[src/rtl/ffn_layer_sequencer_pkg.sv]
// ffn_layer_sequencer_pkg: shared defaults and FSM state encoding for the FFN layer sequencer
package ffn_layer_sequencer_pkg;
  localparam int FFN_NUM_TILES = 4;
  localparam int FFN_MEM_LATENCY = 1;
  localparam int FFN_DP_LATENCY = 4;
  typedef enum logic [1:0] {SEQ_IDLE, SEQ_ISSUE, SEQ_DRAIN, SEQ_DONE} seq_state_t;
endpackage

[src/rtl/ffn_layer_sequencer_if.sv]
// ffn_layer_sequencer_if: job handshake, weight-read and result-write strobes of the sequencer
interface ffn_layer_sequencer_if #(parameter int TILE_AW = 2) ();
  logic [TILE_AW:0] cfg_num_tiles;
  logic in_valid;
  logic in_ready;
  logic in_load;
  logic w_rd_en;
  logic [TILE_AW-1:0] w_rd_addr;
  logic res_wr_en;
  logic [TILE_AW-1:0] res_wr_addr;
  logic out_valid;
  logic out_ready;
  logic busy;
  modport master (
    input cfg_num_tiles, in_valid, out_ready,
    output in_ready, in_load, w_rd_en, w_rd_addr, res_wr_en, res_wr_addr, out_valid, busy
  );
  modport slave (
    output cfg_num_tiles, in_valid, out_ready,
    input in_ready, in_load, w_rd_en, w_rd_addr, res_wr_en, res_wr_addr, out_valid, busy
  );
endinterface

[src/rtl/ffn_layer_sequencer_tag_pipe.sv]
// ffn_tag_pipe: valid+address shift register that mirrors the memory and datapath latency
module ffn_tag_pipe #(
  parameter int DEPTH = 5,
  parameter int AW = 2
) (
  input  logic clk,
  input  logic rst,
  input  logic push,
  input  logic [AW-1:0] push_addr,
  output logic tail_valid,
  output logic [AW-1:0] tail_addr,
  output logic any_valid
);
  logic [DEPTH-1:0] valid;
  logic [AW-1:0] addr [DEPTH];
  always_ff @(posedge clk)
    if (rst) begin
      valid <= '0;
      addr <= '{default: '0};
    end else begin
      valid[0] <= push;
      addr[0] <= push_addr;
      for (int i = 1; i < DEPTH; i++) begin
        valid[i] <= valid[i-1];
        addr[i] <= addr[i-1];
      end
    end
  assign tail_valid = valid[DEPTH-1];
  assign tail_addr = addr[DEPTH-1];
  // Ignores the tail entry: set only while some tag will still be in flight next cycle
  assign any_valid = |(valid << 1);
endmodule

[src/rtl/ffn_layer_sequencer.sv]
// ffn_layer_sequencer: job FSM, tile issue counter and result-write tracking for the FFN datapath
module ffn_layer_sequencer
  import ffn_layer_sequencer_pkg::*;
#(
  parameter int NUM_TILES = FFN_NUM_TILES,
  parameter int TILE_AW = $clog2(NUM_TILES),
  parameter int MEM_LATENCY = FFN_MEM_LATENCY,
  parameter int DP_LATENCY = FFN_DP_LATENCY
) (
  input logic clock,
  input logic reset,
  ffn_layer_sequencer_if.master bus
);
  typedef logic [TILE_AW:0] cnt_t;
  localparam cnt_t MAX_N = cnt_t'(NUM_TILES);
  seq_state_t state, state_nxt;
  cnt_t n, cnt, n_clamp;
  logic rdy, accept, pipe_v, pipe_any;
  logic [TILE_AW-1:0] pipe_addr;
  assign n_clamp = bus.cfg_num_tiles == '0 ? cnt_t'(1) : bus.cfg_num_tiles > MAX_N ? MAX_N : bus.cfg_num_tiles;
  ffn_tag_pipe #(.DEPTH(MEM_LATENCY + DP_LATENCY), .AW(TILE_AW)) tag_pipe (
    .clk(clock),
    .rst(reset),
    .push(bus.w_rd_en),
    .push_addr(bus.w_rd_addr),
    .tail_valid(pipe_v),
    .tail_addr(pipe_addr),
    .any_valid(pipe_any)
  );
  always_ff @(posedge clock)
    if (reset) begin
      state <= SEQ_IDLE;
      n <= '0;
      cnt <= '0;
    end else begin
      state <= state_nxt;
      if (accept) begin
        n <= n_clamp;
        cnt <= '0;
      end else if (state == SEQ_ISSUE) cnt <= cnt + 1'b1;
    end
  // Every strobe is forced low while reset is asserted so nothing leaks out mid-reset
  always_comb begin
    state_nxt = state;
    rdy = 1'b0;
    accept = 1'b0;
    bus.in_ready = 1'b0;
    bus.in_load = 1'b0;
    bus.w_rd_en = 1'b0;
    bus.w_rd_addr = '0;
    bus.res_wr_en = 1'b0;
    bus.res_wr_addr = '0;
    bus.out_valid = 1'b0;
    bus.busy = 1'b0;
    if (!reset) begin
      rdy = state == SEQ_IDLE;
      accept = rdy && bus.in_valid;
      bus.in_ready = rdy;
      bus.in_load = accept;
      bus.w_rd_en = state == SEQ_ISSUE;
      bus.w_rd_addr = cnt[TILE_AW-1:0];
      bus.res_wr_en = pipe_v;
      bus.res_wr_addr = pipe_addr;
      bus.out_valid = state == SEQ_DONE;
      bus.busy = state != SEQ_IDLE;
      unique case (state)
        SEQ_IDLE: state_nxt = accept ? SEQ_ISSUE : SEQ_IDLE;
        SEQ_ISSUE: state_nxt = cnt == n - 1'b1 ? SEQ_DRAIN : SEQ_ISSUE;
        SEQ_DRAIN: state_nxt = pipe_any ? SEQ_DRAIN : SEQ_DONE;
        SEQ_DONE: state_nxt = bus.out_ready ? SEQ_IDLE : SEQ_DONE;
        default: state_nxt = SEQ_IDLE;
      endcase
    end
  end
endmodule
[src/flat_wrapper.sv]
// flat-port wrapper written by rule: the top's interface ports become plain ports
module ffn_layer_sequencer_flat import ffn_layer_sequencer_pkg::*;
#(
  parameter int NUM_TILES = FFN_NUM_TILES,
  parameter int TILE_AW = $clog2(NUM_TILES),
  parameter int MEM_LATENCY = FFN_MEM_LATENCY,
  parameter int DP_LATENCY = FFN_DP_LATENCY
)
  (clock, reset, bus_cfg_num_tiles, bus_in_valid, bus_out_ready, bus_in_ready, bus_in_load, bus_w_rd_en, bus_w_rd_addr, bus_res_wr_en, bus_res_wr_addr, bus_out_valid, bus_busy);
  ffn_layer_sequencer_if #(.TILE_AW(TILE_AW)) bus_i ();
  input logic clock;
  input logic reset;
  input wire logic [$bits(bus_i.cfg_num_tiles)-1:0] bus_cfg_num_tiles;
  input wire logic [$bits(bus_i.in_valid)-1:0] bus_in_valid;
  input wire logic [$bits(bus_i.out_ready)-1:0] bus_out_ready;
  output wire logic [$bits(bus_i.in_ready)-1:0] bus_in_ready;
  output wire logic [$bits(bus_i.in_load)-1:0] bus_in_load;
  output wire logic [$bits(bus_i.w_rd_en)-1:0] bus_w_rd_en;
  output wire logic [$bits(bus_i.w_rd_addr)-1:0] bus_w_rd_addr;
  output wire logic [$bits(bus_i.res_wr_en)-1:0] bus_res_wr_en;
  output wire logic [$bits(bus_i.res_wr_addr)-1:0] bus_res_wr_addr;
  output wire logic [$bits(bus_i.out_valid)-1:0] bus_out_valid;
  output wire logic [$bits(bus_i.busy)-1:0] bus_busy;
  assign bus_i.cfg_num_tiles = bus_cfg_num_tiles;
  assign bus_i.in_valid = bus_in_valid;
  assign bus_i.out_ready = bus_out_ready;
  assign bus_in_ready = bus_i.in_ready;
  assign bus_in_load = bus_i.in_load;
  assign bus_w_rd_en = bus_i.w_rd_en;
  assign bus_w_rd_addr = bus_i.w_rd_addr;
  assign bus_res_wr_en = bus_i.res_wr_en;
  assign bus_res_wr_addr = bus_i.res_wr_addr;
  assign bus_out_valid = bus_i.out_valid;
  assign bus_busy = bus_i.busy;
  ffn_layer_sequencer #(.NUM_TILES(NUM_TILES), .TILE_AW(TILE_AW), .MEM_LATENCY(MEM_LATENCY), .DP_LATENCY(DP_LATENCY)) u_core (.clock(clock), .reset(reset), .bus(bus_i));
endmodule
[config.mk]
export PLATFORM = ihp-sg13g2
export DESIGN_NAME = ffn_layer_sequencer_flat
export DESIGN_NICKNAME = d
export VERILOG_FILES = /design/src/rtl/ffn_layer_sequencer_pkg.sv /design/src/rtl/ffn_layer_sequencer_if.sv /design/src/rtl/ffn_layer_sequencer_tag_pipe.sv /design/src/rtl/ffn_layer_sequencer.sv /design/src/flat_wrapper.sv
export SDC_FILE = /design/constraint.sdc
export NUM_CORES = 1
export LEC_CHECK = 0
export BUFFER_PORTS_ARGS = -buffer_cell sg13g2_buf_4
export CORE_AREA = 18 18 81 84
export CTS_BUF_LIST = sg13g2_buf_8
export DETAILED_ROUTE_END_ITERATION = 12
export DIE_AREA = 0 0 99 102
export HOLD_SLACK_MARGIN = 0.05
export PLACE_DENSITY = 0.74
export SKIP_CTS_REPAIR_TIMING = 1
export SLEW_MARGIN = 20
export SYNTH_ARGS = -nofsm -noshare
export SYNTH_HDL_FRONTEND = slang
export SYNTH_SLANG_ARGS = --single-unit
[constraint.sdc]
create_clock -name clock -period 1.2 [get_ports clock]
set_input_delay 0.18 -clock clock [delete_from_list [all_inputs] [get_ports clock]]
set_output_delay 0.18 -clock clock [all_outputs]
set_load 0.01 [all_outputs]
==> results.cfg, run 1 <==
[run_status]
status = finished clean

[global_route]
grt_antenna_before_repair = 0
grt_use_total_pct = 4.255
grt_pass1_wl_microns = 4572
grt_pass1_vias = 787
grt-ovfl-total = 0
grt_max_degree = 9

[timing]
max_slew_margin_pct = 92.90
clock_skew_ns = 0.001636
drv_fanout = 0
hold_viol = 0
tightest_slew_ns = 0.1780
finalMaxSlewViolations = 0
fin_crit_ns = 1.055
setup_ws_ns = 0.1445
rsz0062_at_grt = no
max_freq_mhz = 947.5
setup-violations-final = 0
post-route-period-util_pct = 87.95
fin_tns_setup_ns = 0

[routing]
drt-pass1-iter-count = 3
drc = 0
vias_per_cell = 4.912
routed_wl_microns = 2688
num_vias = 722
drt_iter0_drc = 41
wl_metal3_microns = 1148
wl_per_cell_microns = 18.29
wl_metal2_microns = 1514
metal4_length_microns = 25
ant_nets = 0

[floorplan]
die_x_microns = 99
dieHeight_microns = 102
start_util_pct = 45.20
num_rows = 17
top_level_ports = 17
core_area_sq_um = 4010
dieArea_sq_um = 10100
taps = 0

[logic_synthesis]
synth-seq-cells = 23
syn_area_per_cell_sq_um = 17.95
synth.distinct_cells = 19
synth_top_area_share_pct = 62.16
yosys.area.top_type = dfrbpq_1
syn_area_sq_um = 1813
ys_seq_area_share_pct = 62.16
synth_cells = 101
synth_top_cells_by_area = dfrbpq_1 62%, nor2b_1 10%, nor2_1 3.6%, a21oi_1 3.5%, nand2_1 3.2%
yosysWarnings = 1

[pwr]
internal-power_mw = 1.446
seq_power_share_pct = 64.0
swShare_pct = 15.50
p_clk_share_pct = 28.9
pwr-share-comb_pct = 7.2
powerDensity_nw_per_um2 = 730.5
switchingPower_uw = 265.1
p_leak_nw = 118.8
ir_drop_v = 0.01101
p_total_mw = 1.711

[worst_setup_path]
worstSetupPathType = register to output port
crit_top_cell = nor2_1
r2r_slack_ns = 0.31
crit_fanout = 8
cp-end-kind = output port
slowest_stage = dfrbpq_1
crit_path_start_kind = register
cpPeakStageDelay_ns = 0.24
r2r_cells = 4
path_cells = nor2_1 > nand2_1 > nor2_1 > buf_4
r2r_start = u_core.cnt[1]$_SDFFE_PP0P_
r2r-end = u_core.state[0]$_SDFF_PP0_
critPathRequiredTime_ns = 1.02
crit_arrival_ns = 0.88

[cts]
cts_buffer_depth = 2
clockRootBuffer = buf_8
cts-htree-levels = 2
clock_sinks = 23
cts-buffers-inserted = 5
clock_latency_ns = 0.14
clk_pin_slew_ns = 0.03
cts_tree = built

[final_layout]
instances_no_fill = 147
drive_above_1_share_pct = 14.29
areaGrowthSynthToFinish_pct = 29.23
layout.nets = 155
insertedDiodeCount = 0

[placement]
dp_hpwl_microns = 2125
port_buffers = 16
place.gp.congestion = 0.5307
pre_cts_ws_ns = 0.3021
dp_cells = 141

[hold_path]
worstHoldPathType = input pin to register
worstHoldPathCells = 2
worstHoldStart = reset
holdPathEnd = u_core.tag_pipe.valid[0]$_SDFF_PP0_

[flow_run]
drv_cap = 0
cells in the final DEF, fill, tap and decap left out:
cell,Yosys,routed
nand3_1,1,1
a221oi_1,1,1
buf_4,0,16
nor2b_1,20,20
nand3b_1,2,2
buf_1,4,6
a21oi_1,7,7
nor3_1,3,3
tiehi,1,23
inv_1,5,6
o21ai_1,4,4
xnor2_1,2,2
nor2_1,9,9
nor4_1,3,3
a22oi_1,2,2
nand2b_1,3,3
nand2_1,8,8
dfrbpq_1,23,23
and2_1,2,2
buf_8,0,5
a21o_1,1,1
synthesized netlist by cell type:
cell,instances
nor2_1,9
nor2b_1,20
a22oi_1,2
tiehi,1
a21o_1,1
dfrbpq_1,23
o21ai_1,4
and2_1,2
nand3b_1,2
a21oi_1,7
xnor2_1,2
nand3_1,1
nor3_1,3
inv_1,5
nand2b_1,3
nor4_1,3
buf_1,4
a221oi_1,1
nand2_1,8
per-stage QoR:
step / hold slack, ns / util (%) / instance area, sq um
3_5_place_dp: 0.2513 / 55.34 / 2219
3_3_place_gp: 0.2510 / 55.34 / 2219
2_1_floorplan: 0.2464 / - / 1972
6_report: 0.1903 / 58.42 / 2342
5_1_grt: 0.1877 / 58.42 / 2342
4_1_cts: 0.1868 / 58.42 / 2342
how the worst max path moves through the flow:
stage | from | slack, ns | depth (start not counted) | endpoint
5_1_grt | u_core.state[0]$_SDFF_PP0_ | 0.04 | 4 | bus_in_load
6_report | u_core.state[0]$_SDFF_PP0_ | 0.14 | 4 | bus_in_load
3_5_place_dp | u_core.state[0]$_SDFF_PP0_ | 0.30 | 4 | bus_in_load
4_1_cts | u_core.state[0]$_SDFF_PP0_ | 0.14 | 4 | bus_in_load
3_3_place_gp | u_core.state[0]$_SDFF_PP0_ | 0.32 | 4 | bus_in_load
2_1_floorplan | u_core.cnt[2]$_SDFFE_PP0P_ | 0.40 | 4 | u_core.state[0]$_SDFF_PP0_
cell families after synthesis:
group / synth area share (%)
compound gates: 8.204
xor+xnor: 1.602
buf+inv: 3.103
flops: 62.16
other cells: 0.4004
simple gates: 24.53
power by group through the flow:
stage	clock, mW	combinational [mW]	sequential, mW
6_report	0.494	0.123	1.09
5_1_grt	0.536	0.138	1.10
4_1_cts	0.504	0.122	1.09
3_5_place_dp	0	0.122	1.10
3_3_place_gp	0	0.120	1.10
2_1_floorplan	0	0.0754	1.10
layer usage:
metal | vias up | GRT usage, % | share of wire (%)
Metal5 | - | 0 | 0
Metal4 | 0 | 0 | 0.93
Metal3 | 6 | 6.800 | 43
Metal2 | 296 | 10.58 | 56
Metal1 | 420 | - | -
state kept, by name, indices dropped and copies added, names as in the netlist:
signal	count
u_core.state	2
u_core.tag_pipe.valid	5
u_core.n	3
u_core.tag_pipe.addr	8
u_core.tag_pipe.tail_addr	2
u_core.cnt	3
critical path, delay by kind of cell (launching register included):
| kind | cells | cell delay, ns |
|---|---|---|
| AND/OR/NAND/NOR | 3 | 0.38 |
| buffers and inverters | 1 | 0.11 |
| flip-flops | 1 | 0.24 |
cell type report:
| cell class | count | area [sq um] |
|---|---|---|
| clock buffer | 5 | 117.9 |
| timing repair buffer | 22 | 275.8 |
| multi-input combinational | 68 | 622.3 |
| clock inverter | 1 | 5.443 |
| inverter | 5 | 27.22 |
| sequential | 23 | 1127 |
| tie | 23 | 166.9 |
| fill | 206 | 1667 |
No activity file was read; power rests on OpenSTA's default activity.
==> run 2: changes to the inputs <==
clock period = 1.16 ns   (was 1.2 ns; I/O delays follow)
==> run 2 against run 1 <==
  * Die area unchanged
  * Sequential power increased by 4%
  * Critical path type unchanged
  * Global-route usage increased by 0.14 points
  * Via count increased by 5.0%
  * Register-to-register slack got worse by 0.05 ns
==> results.cfg, run 2 (same netlist as run 1, synthesis figures left out) <==
[timing]
tightest_slew_ns = 0.1867
clock_skew_ns = 0.001759
fin_crit_ns = 1.079
drv_fanout = 0
post-route-period-util_pct = 93.02
rsz0062_at_grt = no
max_slew_margin_pct = 92.55
hold_viol = 0
finalMaxSlewViolations = 0
fin_tns_setup_ns = 0
setup-violations-final = 0
max_freq_mhz = 926.7

[placement]
place.gp.congestion = 0.5310
dp_hpwl_microns = 2145
port_buffers = 16

[floorplan]
core_area_sq_um = 4010
taps = 0
dieArea_sq_um = 10100
die_x_microns = 99
top_level_ports = 17
start_util_pct = 45.20
num_rows = 17
dieHeight_microns = 102

[pwr]
powerDensity_nw_per_um2 = 755.1
p_leak_nw = 115.3
ir_drop_v = 0.002965
p_total_mw = 1.770

[routing]
drt_iter0_drc = 50
drc = 0
num_vias = 758
wl_per_cell_microns = 18.59
routed_wl_microns = 2733
vias_per_cell = 5.156
ant_nets = 0
drt-pass1-iter-count = 4

[global_route]
grt_max_degree = 9
grt_pass1_wl_microns = 4701
grt-ovfl-total = 0
grt_antenna_before_repair = 0
grt_use_total_pct = 4.391
grt_pass1_vias = 790

[hold_path]
worstHoldPathType = input pin to register

[cts]
clockRootBuffer = buf_8
clock_sinks = 23
cts_tree = built
cts_buffer_depth = 2
cts-buffers-inserted = 5
clock_latency_ns = 0.14
clk_pin_slew_ns = 0.03
cts-htree-levels = 2

[final_layout]
final_cell_mix = 23 x dfrbpq_1, 23 x tiehi, 20 x nor2b_1
layout.nets = 155
drive_above_1_share_pct = 14.97
regMostFlops = u_core.tag_pipe.addr
areaGrowthSynthToFinish_pct = 29.33
top_regs = u_core.tag_pipe.addr: 8 flops, u_core.tag_pipe.valid: 5 flops
insertedDiodeCount = 0
largest_reg_flops = 8

[run_status]
status = finished clean

[worst_setup_path]
crit_fanout = 8
worstSetupPathType = register to output port
cp-end-kind = output port
crit_path_start_kind = register
crit_arrival_ns = 0.91
critPathRequiredTime_ns = 0.99

[flow_run]
drv_cap = 0
## run 2: cell count changes in the layout (fill, tap and decap cells not counted)
cell,delta
buf_1,-1
buf_2,+1
## run 2: routing by layer
metal	track usage, %	wire [microns]	up-vias
Metal3	6.838	1191	12
Metal4	0	26	0
Metal2	11.14	1515	328
Metal1	-	-	418
Metal5	0	0	-
## run 2: worst max-delay path: stages, from the launching register on
cell and delay (ns):
dfrbpq_1 0.24, nor2_1 0.16, nand2_1 0.15, nor2_1 0.09, buf_4 0.11
## run 2: area by class of cell
cell class / instances / area [sq um]
tie: 23 / 166.9
clock inverter: 1 / 5.443
sequential: 23 / 1127
timing repair buffer: 22 / 277.6
clock buffer: 5 / 117.9
fill: 223 / 1666
inverter: 5 / 27.22
multi-input combinational: 68 / 622.3
## run 2: final timing paths
kind / to / cells after the start / start / slack, ns
min reg2reg: u_core.tag_pipe.addr[6]$_SDFF_PP0_ / 1 / u_core.tag_pipe.addr[8]$_SDFF_PP0_ / 0.26
max reg2reg: u_core.state[0]$_SDFF_PP0_ / 4 / u_core.cnt[1]$_SDFFE_PP0P_ / 0.26
min: u_core.tag_pipe.valid[0]$_SDFF_PP0_ / 2 / reset / 0.18
max: bus_in_load / 4 / u_core.state[0]$_SDFF_PP0_ / 0.08
## run 2: power by group
part / switching (mW) / total, mW / internal (mW)
registers: 0.0187 / 1.13 / 1.11
clock network: 0.190 / 0.510 / 0.320
logic: 0.0658 / 0.128 / 0.0623
## run 2: metrics by stage
step	hold WS [ns]	cells	utilization, %	worst slack, ns	cell area (sq um)
3_5_place_dp	0.2542	141	55.38	0.2490	2221
5_1_grt	0.1904	147	58.46	0.01671	2344
3_3_place_gp	0.2514	141	55.38	0.2830	2221
6_report	0.1840	147	58.46	0.08092	2344
4_1_cts	0.1803	147	58.46	0.08863	2344
2_1_floorplan	0.2464	123	-	0.3628	1972
==> run 3: changes to the inputs <==
CELL_PAD_IN_SITES_DETAIL_PLACEMENT = 1   (was default)
CELL_PAD_IN_SITES_GLOBAL_PLACEMENT = 1   (was default)
CORE_AREA = default   (was 18 18 81 84)
CORE_MARGIN = 18   (was default)
CORE_UTILIZATION = 45   (was default)
DIE_AREA = default   (was 0 0 99 102)
PLACE_DENSITY = 0.86   (was 0.74)
==> run 3 against run 2 <==
  * Maximum frequency grew 5.0%
  * Worst hold slack better by 0.0031 ns
  * Sequential share of layout area about the same
  * Combinational power hardly changed
  * Register-to-register slack about the same
  * Critical path depth shrank 1
  * Clock power barely moved
  * Non-clock buffer count decreased by 1
  * First-iteration DRC count is 34% lower
  * Die area down 2.0%
  * Count of clock-buffer cells in the layout is the same
  * Cell count down 0.68%
  * Largest power group unchanged
  * Highest routed layer unchanged
==> results.cfg, run 3 (same netlist as run 1, synthesis figures left out) <==
[run_status]
status = finished clean

[timing]
setup-violations-final = 0
hold_viol = 0
post-route-period-util_pct = 88.59
max_slew_margin_pct = 92.68
drv_fanout = 0
fin_tns_setup_ns = 0
rsz0062_at_grt = no
finalMaxSlewViolations = 0
max_freq_mhz = 973.0
setup_ws_ns = 0.1323
clock_skew_ns = 0.002544
tightest_slew_ns = 0.1835
fin_crit_ns = 1.028

[worst_setup_path]
crit_arrival_ns = 0.85
crit_path_start_kind = register
cp-end-kind = output port
worstSetupPathType = register to output port
critPathRequiredTime_ns = 0.99
crit_fanout = 8

[cts]
clock_sinks = 23
clock_latency_ns = 0.14
clk_pin_slew_ns = 0.03
cts_tree = built
cts-htree-levels = 2
clockRootBuffer = buf_8
cts_buffer_depth = 2
cts-buffers-inserted = 5

[routing]
num_vias = 747
drt_iter0_drc = 33
vias_per_cell = 5.116
routed_wl_microns = 2910
wl_metal2_microns = 1776
wl_per_cell_microns = 19.93
wl_metal3_microns = 1093
drt-pass1-iter-count = 4
drc = 0
metal4_length_microns = 40
ant_nets = 0

[final_layout]
drive_above_1_share_pct = 16.44
insertedDiodeCount = 0
top_regs = u_core.tag_pipe.addr: 8 flops, u_core.tag_pipe.valid: 5 flops
areaGrowthSynthToFinish_pct = 29.23
final_cell_mix = 23 x dfrbpq_1, 23 x tiehi, 20 x nor2b_1
regMostFlops = u_core.tag_pipe.addr
largest_reg_flops = 8
num-fill-cells = 252
layout.nets = 154

[global_route]
grt_pass1_wl_microns = 5011
grt_pass1_vias = 828
grt_max_degree = 9
grt_use_total_pct = 4.836
grt_antenna_before_repair = 0
grt-ovfl-total = 0

[pwr]
powerDensity_nw_per_um2 = 755.6
p_leak_nw = 88.48
p_total_mw = 1.770
ir_drop_v = 0.004601

[floorplan]
core_area_sq_um = 3803
num_rows = 16
dieHeight_microns = 99.47
taps = 0
start_util_pct = 47.66
top_level_ports = 17
dieArea_sq_um = 9893
die_x_microns = 99.47

[placement]
place.gp.congestion = 0.4774
port_buffers = 16
dp_hpwl_microns = 2331
pre_cts_ws_ns = 0.2159

[hold_path]
worstHoldPathType = input pin to register

[flow_run]
drv_cap = 0
-- run 3: path summary, 6_finish.rpt --
kind | startpoint | to | slack [ns] | cells past startpoint
worst max-delay path | u_core.state[0]$_SDFF_PP0_ | bus_w_rd_en | 0.13 | 3
worst min-delay path | reset | u_core.tag_pipe.valid[2]$_SDFF_PP0_ | 0.19 | 2
worst max register to register | u_core.cnt[1]$_SDFFE_PP0P_ | u_core.state[0]$_SDFF_PP0_ | 0.25 | 4
worst min register to register | u_core.tag_pipe.addr[4]$_SDFF_PP0_ | u_core.tag_pipe.addr[2]$_SDFF_PP0_ | 0.26 | 1
-- run 3: routing by layer --
metal   vias to the layer above  part of all wire (%)  GRT usage (%)
Metal3                       10                    38          6.791
Metal2                      322                    61          13.39
Metal4                        0                   1.4              0
Metal5                        -                     0              0
Metal1                      415                     -              -
-- run 3: stage by stage --
stage | hold WS, ns | util, % | area, sq um | cells
after floorplan | 0.2464 | - | 1972 | 123
after global placement | 0.2480 | 58.25 | 2215 | 140
after detailed placement | 0.2516 | 58.25 | 2215 | 140
after CTS | 0.1843 | 61.50 | 2339 | 146
after global routing | 0.1857 | 61.59 | 2342 | 146
final | 0.1872 | 61.59 | 2342 | 146
-- run 3: worst max-delay path, cell delays in order, from the launching register on --
cell and delay [ns]:
dfrbpq_1 0.26, nand2b_1 0.16, nor2_1 0.15, buf_4 0.14
-- run 3: area by class of cell --
type	instances	area [sq um]	share of cell area, %
Inverter	5	27.22	1.162
Clock buffer	5	117.9	5.035
Multi-Input combinational cell	68	626.0	26.72
Sequential cell	23	1127	48.10
Timing Repair Buffer	21	272.2	11.62
Tie cell	23	166.9	7.126
Clock inverter	1	5.443	0.2324
-- run 3: power breakdown --
group          switching [mW]  internal, mW
logic                  0.0658        0.0630
registers              0.0193          1.11
clock network           0.188         0.320
total                   0.273          1.50
